## src/rtl/pipeline_ctrl.sv

```systemverilog
// Run-control and hazard unit for a 5-stage in-order pipeline without forwarding.
// Owns the HALTED/RUN/STEP/DRAIN FSM, the EX/MEM/WB writer scoreboard and the stall/flush counters.
module pipeline_ctrl #(
   parameter int RA_W  = 5,
   parameter int CNT_W = 16
) (
   input  logic             clk,
   input  logic             rst,
   input  logic             run_req,
   input  logic             halt_req,
   input  logic             step_req,
   input  logic             id_valid,
   input  logic [RA_W-1:0]  id_rs1,
   input  logic [RA_W-1:0]  id_rs2,
   input  logic             id_use_rs1,
   input  logic             id_use_rs2,
   input  logic [RA_W-1:0]  id_rd,
   input  logic             id_rd_wr,
   input  logic             ex_branch_taken,
   output logic             fe_advance,
   output logic             be_advance,
   output logic             id_ex_bubble,
   output logic             if_id_flush,
   output logic             pc_inc,
   output logic             pc_load,
   output logic             running,
   output logic [CNT_W-1:0] stall_cnt,
   output logic [CNT_W-1:0] flush_cnt
);

   typedef enum logic [1:0] {HALTED, RUN, STEP, DRAIN} state_t;

   state_t state, state_nxt;

   logic            vld_p0, vld_p1, vld_p2;
   logic [RA_W-1:0] rd_p0, rd_p1, rd_p2;

   logic wr_p0, wr_p1, wr_p2;
   logic hit_rs1, hit_rs2, hazard, sb_empty;
   logic stall_evt, flush_evt;

   function automatic logic [CNT_W-1:0] sat_inc(input logic [CNT_W-1:0] c);
      return (&c) ? c : c + {{(CNT_W-1){1'b0}}, 1'b1};
   endfunction

   // Writes to x0 are architecturally discarded, so they never create a hazard.
   assign wr_p0 = vld_p0 & (rd_p0 != '0);
   assign wr_p1 = vld_p1 & (rd_p1 != '0);
   assign wr_p2 = vld_p2 & (rd_p2 != '0);

   assign hit_rs1 = id_use_rs1 & (id_rs1 != '0) &
                    ((wr_p0 & (rd_p0 == id_rs1)) |
                     (wr_p1 & (rd_p1 == id_rs1)) |
                     (wr_p2 & (rd_p2 == id_rs1)));
   assign hit_rs2 = id_use_rs2 & (id_rs2 != '0) &
                    ((wr_p0 & (rd_p0 == id_rs2)) |
                     (wr_p1 & (rd_p1 == id_rs2)) |
                     (wr_p2 & (rd_p2 == id_rs2)));
   assign hazard   = id_valid & (hit_rs1 | hit_rs2);
   assign sb_empty = ~(vld_p0 | vld_p1 | vld_p2);

   always_ff @(posedge clk or negedge rst) begin
      if (!rst) begin
         state <= HALTED;
      end else begin
         state <= state_nxt;
      end
   end

   always_comb begin
      state_nxt    = state;
      fe_advance   = 1'b0;
      be_advance   = 1'b0;
      id_ex_bubble = 1'b0;
      if_id_flush  = 1'b0;
      pc_load      = 1'b0;
      stall_evt    = 1'b0;
      flush_evt    = 1'b0;
      case (state)
         HALTED: begin
            if (halt_req)      state_nxt = HALTED;
            else if (run_req)  state_nxt = RUN;
            else if (step_req) state_nxt = STEP;
         end
         RUN, STEP: begin
            // A taken branch squashes the ID instruction, so any hazard it had is moot.
            if (ex_branch_taken) begin
               fe_advance   = 1'b1;
               be_advance   = 1'b1;
               id_ex_bubble = 1'b1;
               if_id_flush  = 1'b1;
               pc_load      = 1'b1;
               flush_evt    = 1'b1;
            end else if (hazard) begin
               be_advance   = 1'b1;
               id_ex_bubble = 1'b1;
               stall_evt    = 1'b1;
            end else begin
               fe_advance   = 1'b1;
               be_advance   = 1'b1;
            end
            if (halt_req) begin
               state_nxt = DRAIN;
            end else if (state == STEP && (ex_branch_taken || (id_valid && !hazard))) begin
               state_nxt = DRAIN;
            end
         end
         DRAIN: begin
            be_advance   = 1'b1;
            id_ex_bubble = 1'b1;
            if (ex_branch_taken) begin
               if_id_flush = 1'b1;
               pc_load     = 1'b1;
            end
            if (sb_empty) state_nxt = HALTED;
         end
         default: state_nxt = HALTED;
      endcase
   end

   assign pc_inc  = fe_advance & ~pc_load;
   assign running = (state == RUN) || (state == STEP);

   // Scoreboard stage boundary: ID/EX -> EX/MEM -> MEM/WB
   always_ff @(posedge clk or negedge rst) begin
      if (!rst) begin
         vld_p0 <= 1'b0;
         vld_p1 <= 1'b0;
         vld_p2 <= 1'b0;
      end else if (be_advance) begin
         vld_p0 <= id_valid & id_rd_wr & ~id_ex_bubble;
         vld_p1 <= vld_p0;
         vld_p2 <= vld_p1;
      end
   end

   always_ff @(posedge clk) begin
      if (be_advance) begin
         rd_p0 <= id_rd;
         rd_p1 <= rd_p0;
         rd_p2 <= rd_p1;
      end
   end

   always_ff @(posedge clk or negedge rst) begin
      if (!rst) begin
         stall_cnt <= '0;
         flush_cnt <= '0;
      end else begin
         if (stall_evt) stall_cnt <= sat_inc(stall_cnt);
         if (flush_evt) flush_cnt <= sat_inc(flush_cnt);
      end
   end

endmodule

```

## config.mk

```make
export PLATFORM = ihp-sg13g2
export DESIGN_NAME = pipeline_ctrl
export DESIGN_NICKNAME = d
export VERILOG_FILES = /design/src/rtl/pipeline_ctrl.sv
export SDC_FILE = /design/constraint.sdc
export NUM_CORES = 1
export LEC_CHECK = 0
export BUFFER_PORTS_ARGS = -buffer_cell sg13g2_buf_1
export CELL_PAD_IN_SITES_DETAIL_PLACEMENT = 1
export CELL_PAD_IN_SITES_GLOBAL_PLACEMENT = 1
export CORE_ASPECT_RATIO = 0.75
export CORE_MARGIN = 17
export CORE_UTILIZATION = 45
export DETAILED_ROUTE_END_ITERATION = 6
export GPL_TIMING_DRIVEN = 0
export HOLD_SLACK_MARGIN = 0.05
export PLACE_DENSITY_LB_ADDON = 0.08
export SYNTH_ARGS = -nofsm -noshare
export SYNTH_HDL_FRONTEND = slang
export SYNTH_SLANG_ARGS = --single-unit
```

## constraint.sdc

```tcl
create_clock -name clk -period 1.45 [get_ports clk]
set_input_delay 0.0725 -clock clk [delete_from_list [all_inputs] [get_ports clk]]
set_output_delay 0.0725 -clock clk [all_outputs]
set_load 0.1 [all_outputs]
```

==> results of run 1 <==
[cell type report]
class / count / area share [%]
Timing Repair Buffer: 127 / 17.29
Clock buffer: 12 / 2.234
Multi-Input combinational cell: 206 / 37.37
Tie cell: 15 / 1.596
Buffer: 6 / 1.463
Clock inverter: 4 / 0.3191
Inverter: 21 / 1.702
Sequential cell: 52 / 38.03
[per-stage QoR]
stage | total power [uW] | util, %
after global routing | 5339 | 60.72
after floorplan | 3773 | -
after CTS | 5005 | 58.38
after detailed placement | 4152 | 52.54
after global placement | 4091 | 51.82
final | 5112 | 60.72
[final timing paths]
check,start,end,depth (start not counted)
worst max-delay path,rd_p0[4]$_DFFE_PP_,rd_p0[4]$_DFFE_PP_,20
worst min-delay path,run_req,state[0]$_DFFE_PN0P_,3
worst max register to register,rd_p0[4]$_DFFE_PP_,rd_p0[4]$_DFFE_PP_,20
worst min register to register,flush_cnt[9]$_DFFE_PN0P_,flush_cnt[9]$_DFFE_PN0P_,1
max in group asynchronous,rst,flush_cnt[13]$_DFFE_PN0P_,4
min in group asynchronous,rst,vld_p1$_DFFE_PN0P_,2
[power by group through the flow]
stage	Combinational [uW]	Clock (uW)	Sequential (uW)
finish	1940	598	2580
global route	2060	673	2610
CTS	1820	611	2580
detailed placement	1550	0	2600
global placement	1500	0	2590
floorplan	960	0	2810
[per-layer routing]
layer | share of wire [%] | routed length [um] | vias to the layer above
Metal5 | 0 | 0 | -
Metal1 | - | - | 1318
Metal3 | 46 | 5374 | 25
Metal4 | 0.98 | 115 | 0
Metal2 | 53 | 6204 | 1126
[state kept, by name, indices dropped and copies added, names as in the netlist]
register	cells
state	2
vld_p1	1
vld_p2	1
vld_p0	1
stall_cnt	16
rd_p1	5
rd_p0	5
rd_p2	5
flush_cnt	16
[synthesized netlist by cell type (3+ instances only)]
cell type | count | share of area [%]
dfrbpq_1 | 52 | 49
xnor2_1 | 34 | 9.4
nand2_1 | 23 | 3.2
inv_1 | 21 | 2.2
mux2_1 | 18 | 6.3
xor2_1 | 18 | 5.0
nor2_1 | 12 | 1.7
nand3_1 | 11 | 1.9
a21oi_1 | 9 | 1.6
nor3_1 | 9 | 1.6
o21ai_1 | 8 | 1.4
and2_1 | 7 | 1.2
and3_1 | 6 | 1.5
and4_1 | 6 | 1.7
a221oi_1 | 5 | 1.4
a22oi_1 | 5 | 1.0
nand2b_1 | 5 | 0.87
nand4_1 | 5 | 1.0
nor4_1 | 5 | 1.0
or2_1 | 4 | 0.69
a21oi_2 | 3 | 0.83
buf_1 | 3 | 0.42
buf_8 | 3 | 1.4
nor3_2 | 3 | 0.94
nor4_2 | 3 | 1.3
[critical path, delay by kind of cell, from the launching register on]
family	cells	cell delay (ps)
buffers and inverters	19	1300
flip-flops	1	240
multiplexers	1	90
[cell families (layout without fill, tap and decap cells)]
logic type | after synthesis | count (layout) | synth area share, %
xor+xnor | 52 | 52 | 14.45
mux | 18 | 18 | 6.252
flops | 52 | 52 | 48.77
other cells | 1 | 15 | 0.1389
simple gates | 104 | 104 | 19.56
buf+inv | 28 | 170 | 4.134
compound gates | 32 | 32 | 6.700
[layout by cell type (no fill, tap or decap), types with 4 or more instances in the layout]
| cell | n |
|---|---|
| a21oi_1 | 8 |
| a21oi_2 | 4 |
| a221oi_1 | 5 |
| a22oi_1 | 5 |
| and2_1 | 7 |
| and3_1 | 6 |
| and4_1 | 6 |
| buf_1 | 107 |
| buf_2 | 7 |
| buf_4 | 13 |
| buf_8 | 11 |
| dfrbpq_1 | 26 |
| dfrbpq_2 | 26 |
| dlygate4sd3_1 | 6 |
| inv_1 | 24 |
| mux2_1 | 18 |
| nand2_1 | 22 |
| nand2b_1 | 5 |
| nand3_1 | 11 |
| nand4_1 | 5 |
| nor2_1 | 5 |
| nor2_2 | 7 |
| nor3_1 | 5 |
| nor3_2 | 7 |
| nor4_2 | 6 |
| o21ai_1 | 8 |
| or2_1 | 4 |
| tiehi | 15 |
| xnor2_1 | 34 |
| xor2_1 | 18 |
[what timing repair did]
item	CTS	global route
hold buffers	6	0
setup endpoints to repair	28	30
endpoints found under the hold margin	6	0
pin swaps	23	22
setup buffers	14	37
gates resized for setup	52	6
==> flow_summary.json, run 1 <==
{
  "status": "complete, but fails checks",
  "violations": "setup timing",
  "hold_viol_final": 0,
  "pre_cts_ws_ps": -280.9,
  "tapCellCount": 0,
  "drv_cap": 0,
  "avgSynthCellArea_sq_um": 18.20,
  "num-fill-cells": 731,
  "cp.required_ps": 1580,
  "cts-buffers-inserted": 9,
  "min_path_type": "input port to flip-flop",
  "ys_seq_elements": 52,
  "crit_type": "flip-flop to flip-flop",
  "drive_gt1_share_pct": 19.19,
  "comb_power_share_pct": 37.9,
  "drcViolationCount": 0,
  "ir_drop_mv": 10.52,
  "portBuffers": 63,
  "die_area_sq_um": 20170,
  "design_area_sq_um": 6822,
  "slowest_stage": "dfrbpq_2",
  "grt_pass1_vias": 2714,
  "die_y_um": 127.3,
  "r2r_slack_ps": -300,
  "p_int_uw": 3353,
  "start_util_pct": 46.50,
  "antenna_found_initial": 0,
  "rsz0062_at_grt": "true",
  "cp_common_cell": "buf_1",
  "wl_per_cell_um": 26.40,
  "period_minus_slack_ps": 1749,
  "instances_no_fill": 443,
  "power_density_nw_per_um2": 749.4,
  "via_per_inst": 5.573,
  "place_inst": 375,
  "switching_power_uw": 1759,
  "totalWireLength_um": 11690,
  "grt_util_metal2_pct": 18.17,
  "maxClockFrequency_mhz": 571.6,
  "htree_levels": 3,
  "cts_root_buf": "buf_4",
  "layout.nets": 463,
  "worstPathMaxFanout": 6,
  "register_area_sq_um": 2595,
  "cts_sinks": 52,
  "dpl-instance-area_sq_um": 5902,
  "netlist-cell-type-count": 31,
  "crit_path_start_kind": "flip-flop",
  "ys_seq_area_share_pct": 48.77,
  "drt_iter0_markers": 96,
  "finClkSkew_ps": 5.962,
  "fanout_violations": 0,
  "crit_chain": "buf_1 -> buf_1 -> buf_1 -> buf_1 -> buf_1 -> buf_1 -> buf_1 -> buf_1 -> buf_1 -> buf_1 -> buf_1 -> buf_1 -> buf_1 -> buf_1 -> buf_1 -> buf_1 -> buf_1 -> buf_1 -> buf_1 -> mux2_1",
  "syn_to_final_growth_pct": 30.60,
  "synth_flop_cell": "dfrbpq_1",
  "grt_use_metal3_pct": 13.25,
  "hpwl_um": 8595,
  "pin_count": 64,
  "multiInputGateArea_sq_um": 2549,
  "grt_pass1_wl_um": 17660,
  "fin_crit_sh_pct": 120.7,
  "seqPwrFrac_pct": 50.4,
  "yosysWarnings": 1,
  "n_antenna_cell": 0,
  "clockBufferDepth": 2,
  "die_x_um": 158.4,
  "tightestPinTransition_ps": 438.6,
  "worst_ep_arrival_time_ps": 1880,
  "finalSetupViolCount": 19,
  "p_leak_uw": 0.2723,
  "cts_tree": "done",
  "clock_power_share_pct": 11.7,
  "first_pass_iters": 4,
  "busiest_layer": "Metal2",
  "syn_area_sq_um": 5224,
  "overflow": 0,
  "critPathCaptureType": "flip-flop",
  "ant_nets": 0,
  "insertion_delay_ps": 240,
  "fin_ws_ps": -299.5,
  "core-area_sq_um": 11230,
  "netlist_instances": 287,
  "clk_pin_slew_worst_paths_ps": 50,
  "slew_violations": 0,
  "slew_headroom_pct": 82.51,
  "switching_share_pct": 34.41,
  "fin_hold_ws_ps": 78.42,
  "num_vias": 2469,
  "rows": 24,
  "grt_usage_pct": 7.722,
  "setup_tns_ps": -2564,
  "grtUsagemetal4_pct": 0.1643,
  "grt_start_max_net_pins": 9,
  "critPathMaxStageDelay_ps": 240,
  "place.gp.congestion": 0.5211
}
(Power assumes the default switching activity.)
==> run 2: changes to the inputs <==
Settings changed: CTS_CLUSTER_DIAMETER set to 40, REMOVE_ABC_BUFFERS set to 1.
==> run 2 against run 1 <==
  * Largest cell class unchanged
  * Highest routed layer is now Metal5
  * Clock power fell by 5.4%
  * Critical endpoint is now stall_cnt[7]$_DFFE_PN0P_
  * Sequential share of layout area grew 1.7 points
  * Count of clock-buffer cells in the layout fell by 3
  * Cell count is 6.5% lower
  * Die area unchanged
  * The flow still finishes with violations (setup timing)
==> flow_summary.json, run 2 (synthesized netlist as in run 1, its figures left out) <==
{
  "register_area_sq_um": 2564,
  "pre_cts_ws_ps": -190.5,
  "syn_to_final_growth_pct": 23.48,
  "finClkSkew_ps": 13.41,
  "totalWireLength_um": 10990,
  "maxClockFrequency_mhz": 615.5,
  "pin_count": 64,
  "power_density_nw_per_um2": 740.8,
  "grt_pass1_wl_um": 16800,
  "ir_drop_mv": 9.160,
  "overflow": 0,
  "cts_root_buf": "buf_4",
  "clockBufferDepth": 2,
  "p_leak_uw": 0.2928,
  "start_util_pct": 46.50,
  "crit_type": "flip-flop to flip-flop",
  "grt_pass1_vias": 2546,
  "busiest_layer": "Metal2",
  "crit_path_start_kind": "flip-flop",
  "final_cell_mix": "buf_1 (81), dfrbpq_1 (43), xnor2_1 (34)",
  "tightestPinTransition_ps": 428.8,
  "violations": "setup timing",
  "first_pass_iters": 4,
  "grt_use_metal3_pct": 11.72,
  "drt_iter0_markers": 121,
  "drcViolationCount": 0,
  "die_area_sq_um": 20170,
  "finalPower_uw": 4778,
  "drive_gt1_share_pct": 14.98,
  "layout_commonest_cell": "buf_1",
  "portBuffers": 63,
  "fin_crit_sh_pct": 112.0,
  "worst_ep_arrival_time_ps": 1740,
  "n_antenna_cell": 0,
  "cts_tree": "done",
  "cp.required_ps": 1570,
  "layout.nets": 437,
  "slew_violations": 0,
  "fin_util_pct": 57.41,
  "via_per_inst": 5.700,
  "rows": 24,
  "cts_sinks": 52,
  "status": "complete, but fails checks",
  "multiInputGateArea_sq_um": 2544,
  "period_minus_slack_ps": 1625,
  "hold_viol_final": 0,
  "grtUsagemetal4_pct": 0,
  "tapCellCount": 0,
  "grt_util_metal2_pct": 18.94,
  "grt_start_max_net_pins": 9,
  "num_vias": 2360,
  "place.gp.congestion": 0.4999,
  "grt_usage_pct": 7.405,
  "wl_per_cell_um": 26.54,
  "fanout_violations": 0,
  "slew_headroom_pct": 82.90,
  "htree_levels": 3,
  "num-fill-cells": 746,
  "rsz0062_at_grt": "true",
  "finalSetupViolCount": 17,
  "antenna_found_initial": 0,
  "worstPathMaxFanout": 8,
  "ant_nets": 0,
  "cts-buffers-inserted": 9,
  "reg_top3": "flush_cnt x16, stall_cnt x16",
  "hpwl_um": 8550,
  "insertion_delay_ps": 250,
  "die_y_um": 127.3,
  "clk_pin_slew_worst_paths_ps": 60,
  "min_path_type": "input port to flip-flop",
  "fin_ws_ps": -174.6,
  "core-area_sq_um": 11230,
  "die_x_um": 158.4,
  "drv_cap": 0,
  "critPathCaptureType": "flip-flop"
}
-- run 2: changes by cell type in the layout (fill, tap and decap cells not counted), sizes merged --
cell | before | now
dlygate4sd3 | 6 | 7
buf | 139 | 109
-- run 2: final timing paths --
kind | from | endpoint | slack (ps) | depth (start not counted)
max in group asynchronous | rst | stall_cnt[10]$_DFFE_PN0P_ | 860 | 3
worst max-delay path | rd_p2[2]$_DFFE_PP_ | stall_cnt[7]$_DFFE_PN0P_ | -170 | 11
worst min-delay path | halt_req | state[0]$_DFFE_PN0P_ | 90 | 3
worst max register to register | rd_p2[2]$_DFFE_PP_ | stall_cnt[7]$_DFFE_PN0P_ | -170 | 11
min in group asynchronous | rst | flush_cnt[14]$_DFFE_PN0P_ | 200 | 2
worst min register to register | stall_cnt[3]$_DFFE_PN0P_ | stall_cnt[3]$_DFFE_PN0P_ | 290 | 1
-- run 2: report_power, final --
group,total (uW),internal (uW),switching [uW]
Combinational,1660,573,1090
Clock,566,238,328
Sequential,2550,2320,230
Total,4780,3130,1650
-- run 2: area by class of cell --
class | count | area share (%)
clock buffer | 9 | 2.025
clock inverter | 4 | 0.3376
inverter | 21 | 1.772
multi-input combinational | 206 | 39.44
sequential | 52 | 39.75
tie | 15 | 1.688
timing repair buffer | 107 | 14.99
-- run 2: metrics by stage --
| step | cells | area (sq um) | TNS (ps) | hold WS (ps) |
|---|---|---|---|---|
| floorplan | 294 | 5224 | -5540 | 169.5 |
| global placement | 357 | 5681 | -8370 | 263.0 |
| detailed placement | 370 | 5775 | -734.8 | 265.1 |
| CTS | 396 | 6231 | -423.5 | 72.21 |
| global route | 414 | 6450 | -4297 | 72.44 |
| finish | 414 | 6450 | -2150 | 89.38 |
-- run 2: what timing repair did --
item                       in CTS  in global routing
cloned                          0                  0
setup buffers                   6                 20
hold buffers                    7                  0
resized for setup              31                 21
setup endpoints to repair      13                 36
hold endpoints to repair        7                  0
pin swaps                       8                 26
-- run 2: metal layers --
layer / vias to the layer above / part of all wire [%] / wire length (um)
Metal2: 1063 / 54 / 5939
Metal4: 2 / 1.5 / 168
Metal5: - / 0.046 / 5
Metal1: 1258 / - / -
Metal3: 37 / 44 / 4875
-- run 2: worst max-delay path: stages (launching register included) --
cell	delay, ps
dfrbpq_2	210
nor4_2	170
a221oi_1	140
a22oi_1	170
buf_1	110
buf_2	70
a21oi_2	80
o21ai_1	160
buf_4	170
buf_1	90
nor3_2	30
xor2_1	100
==> run 3: changes to the inputs <==
Settings changed: CORE_UTILIZATION 45 to 48.
Clock period 1.45 ns to 1.9 ns, I/O delays scaled along.
==> run 3 against run 2 <==
  * The run now ends clean
  * Critical path depth down 5
  * Combinational power down 31%
  * Clock power down 25%
  * Non-clock buffer count down 24
  * Worst hold slack better by 11 ps
  * Count of clock-buffer cells in the layout unchanged
  * Sequential share of layout area up 2.4 points
  * Largest power group unchanged
==> flow_summary.json, run 3 (synthesized netlist as in run 1, its figures left out) <==
{
  "dpl-instance-area_sq_um": 5775,
  "p_leak_uw": 0.2576,
  "finClkSkew_ps": 15.08,
  "tightestPinTransition_ps": 436.7,
  "period_minus_slack_ps": 1765,
  "core-area_sq_um": 10430,
  "n_antenna_cell": 0,
  "layout.nets": 413,
  "syn_to_final_growth_pct": 15.77,
  "place.gp.congestion": 0.4858,
  "ant_nets": 0,
  "crit_chain": "nor4_2 -> a221oi_1 -> a22oi_1 -> a21oi_2 -> nor3_1 -> buf_1",
  "hold_path_depth": 3,
  "first_pass_iters": 4,
  "num_vias": 2234,
  "reg_top3": "flush_cnt x16, stall_cnt x16",
  "cts_sinks": 52,
  "pin_count": 64,
  "portBuffers": 63,
  "metal4WireLength_um": 42,
  "hold_start": "run_req",
  "cts_root_buf": "buf_4",
  "die_area_sq_um": 19210,
  "drv_cap": 0,
  "slew_violations": 0,
  "crit_path_start_kind": "flip-flop",
  "rr_worst_depth": 8,
  "power_density_nw_per_um2": 580.4,
  "cp.required_ps": 1800,
  "tapCellCount": 0,
  "critPathCaptureType": "output pin",
  "finalSetupViolCount": 0,
  "clockBufferDepth": 2,
  "ir_drop_mv": 7.057,
  "place_inst": 370,
  "insertion_delay_ps": 240,
  "totalWireLength_um": 10320,
  "grt_usage_pct": 7.450,
  "instances_no_fill": 390,
  "rows": 23,
  "rsz0062_at_grt": "false",
  "start_util_pct": 50.07,
  "final_cell_mix": "buf_1 (75), dfrbpq_1 (52), xnor2_1 (34)",
  "maxClockFrequency_mhz": 566.4,
  "die_x_um": 154.5,
  "slowest_stage": "buf_1",
  "wl_metal2_um": 5467,
  "worstPathMaxFanout": 5,
  "grt_start_max_net_pins": 9,
  "crit_type": "flip-flop to output pin",
  "hold_viol_final": 0,
  "grt_pass1_vias": 2407,
  "critical_path.top_delay_family": "compound AO/OA/AOI/OAI gates",
  "worst_ep_arrival_time_ps": 1670,
  "r2r_start": "rd_p0[2]$_DFFE_PP_",
  "clk_pin_slew_worst_paths_ps": 50,
  "status": "completed",
  "via_per_inst": 5.728,
  "critPathMaxStageDelay_ps": 390,
  "hpwl_um": 8085,
  "antenna_found_initial": 0,
  "overflow": 0,
  "htree_levels": 3,
  "register_area_sq_um": 2547,
  "min_to": "state[0]$_DFFE_PN0P_",
  "rr_endpoint": "stall_cnt[11]$_DFFE_PN0P_",
  "slew_headroom_pct": 82.58,
  "crit_buf_inv": 1,
  "design_area_sq_um": 6047,
  "drive_gt1_share_pct": 5.385,
  "pre_cts_ws_ps": 229.9,
  "min_path_type": "input port to flip-flop",
  "die_y_um": 124.3,
  "grt_pass1_wl_um": 16140,
  "cts-buffers-inserted": 9,
  "fin_crit_sh_pct": 92.92,
  "fanout_violations": 0,
  "cts_tree": "done",
  "wl_metal3_um": 4811,
  "r2r_slack_ps": 300,
  "wl_per_cell_um": 26.46,
  "drt_iter0_markers": 83,
  "multiInputGateArea_sq_um": 2453,
  "num-fill-cells": 710,
  "setup_tns_ps": 0,
  "layout_commonest_cell": "buf_1",
  "drcViolationCount": 0,
  "fin_ws_ps": 134.5
}
[run 3: changes by cell type in the layout (fill, tap and decap cells not counted), moves of 6 or more]
| cell | before | now |
|---|---|---|
| buf_8 | 6 | 0 |
| dfrbpq_1 | 43 | 52 |
| buf_1 | 81 | 75 |
| dfrbpq_2 | 9 | 0 |
| buf_2 | 12 | 0 |
[run 3: what timing repair did]
item	in CTS	in global routing
setup buffers	0	1
pin swaps	0	2
hold endpoints to repair	6	0
gates resized for setup	2	2
endpoints found under the setup margin	2	2
hold buffers	6	0
[run 3: how the worst max path moves through the flow]
stage / from / depth (start not counted) / slack, ps / endpoint
2_1_floorplan: state[1]$_DFFE_PN0P_ / 2 / -60 / if_id_flush
6_report: rd_p0[2]$_DFFE_PP_ / 6 / 130 / fe_advance
3_5_place_dp: rd_p0[2]$_DFFE_PP_ / 8 / 230 / pc_inc
4_1_cts: rd_p0[2]$_DFFE_PP_ / 8 / 70 / id_ex_bubble
3_3_place_gp: state[1]$_DFFE_PN0P_ / 3 / 50 / if_id_flush
5_1_grt: rd_p0[2]$_DFFE_PP_ / 8 / 20 / pc_inc
[run 3: worst min-delay path, cell delays in order]
cell      delay [ps]
buf_1             80
nand2b_1          50
a221oi_1          70
[run 3: metrics by stage]
stage | power, uW | utilization, % | hold WS, ps
5_1_grt | 3674 | 57.97 | 79.75
4_1_cts | 3523 | 57.79 | 84.68
6_report | 3510 | 57.97 | 100.5
3_5_place_dp | 3085 | 55.36 | 285.7
3_3_place_gp | 3059 | 54.45 | 274.9
2_1_floorplan | 2815 | - | 192.0
[run 3: cell type report]
class                   count  share of cell area, %
inverters                  21                  1.890
multi-input cells         206                  40.56
repair buffers             83                  11.10
clock inverters             4                 0.3600
clock buffers               9                  2.160
flip-flops and latches     52                  42.12
tie cells                  15                  1.800
[run 3: per-layer routing]
layer	part of all wire, %	track usage [%]	up-vias
Metal1	-	-	1218
Metal2	53	17.93	1002
Metal3	47	12.45	14
Metal4	0.41	0	0
Metal5	0	0	-
[run 3: power breakdown]
part / internal (uW) / switching, uW / total, uW
combinational: 349 / 787 / 1140
clock: 181 / 244 / 426
sequential: 1760 / 193 / 1950
total: 2290 / 1220 / 3510
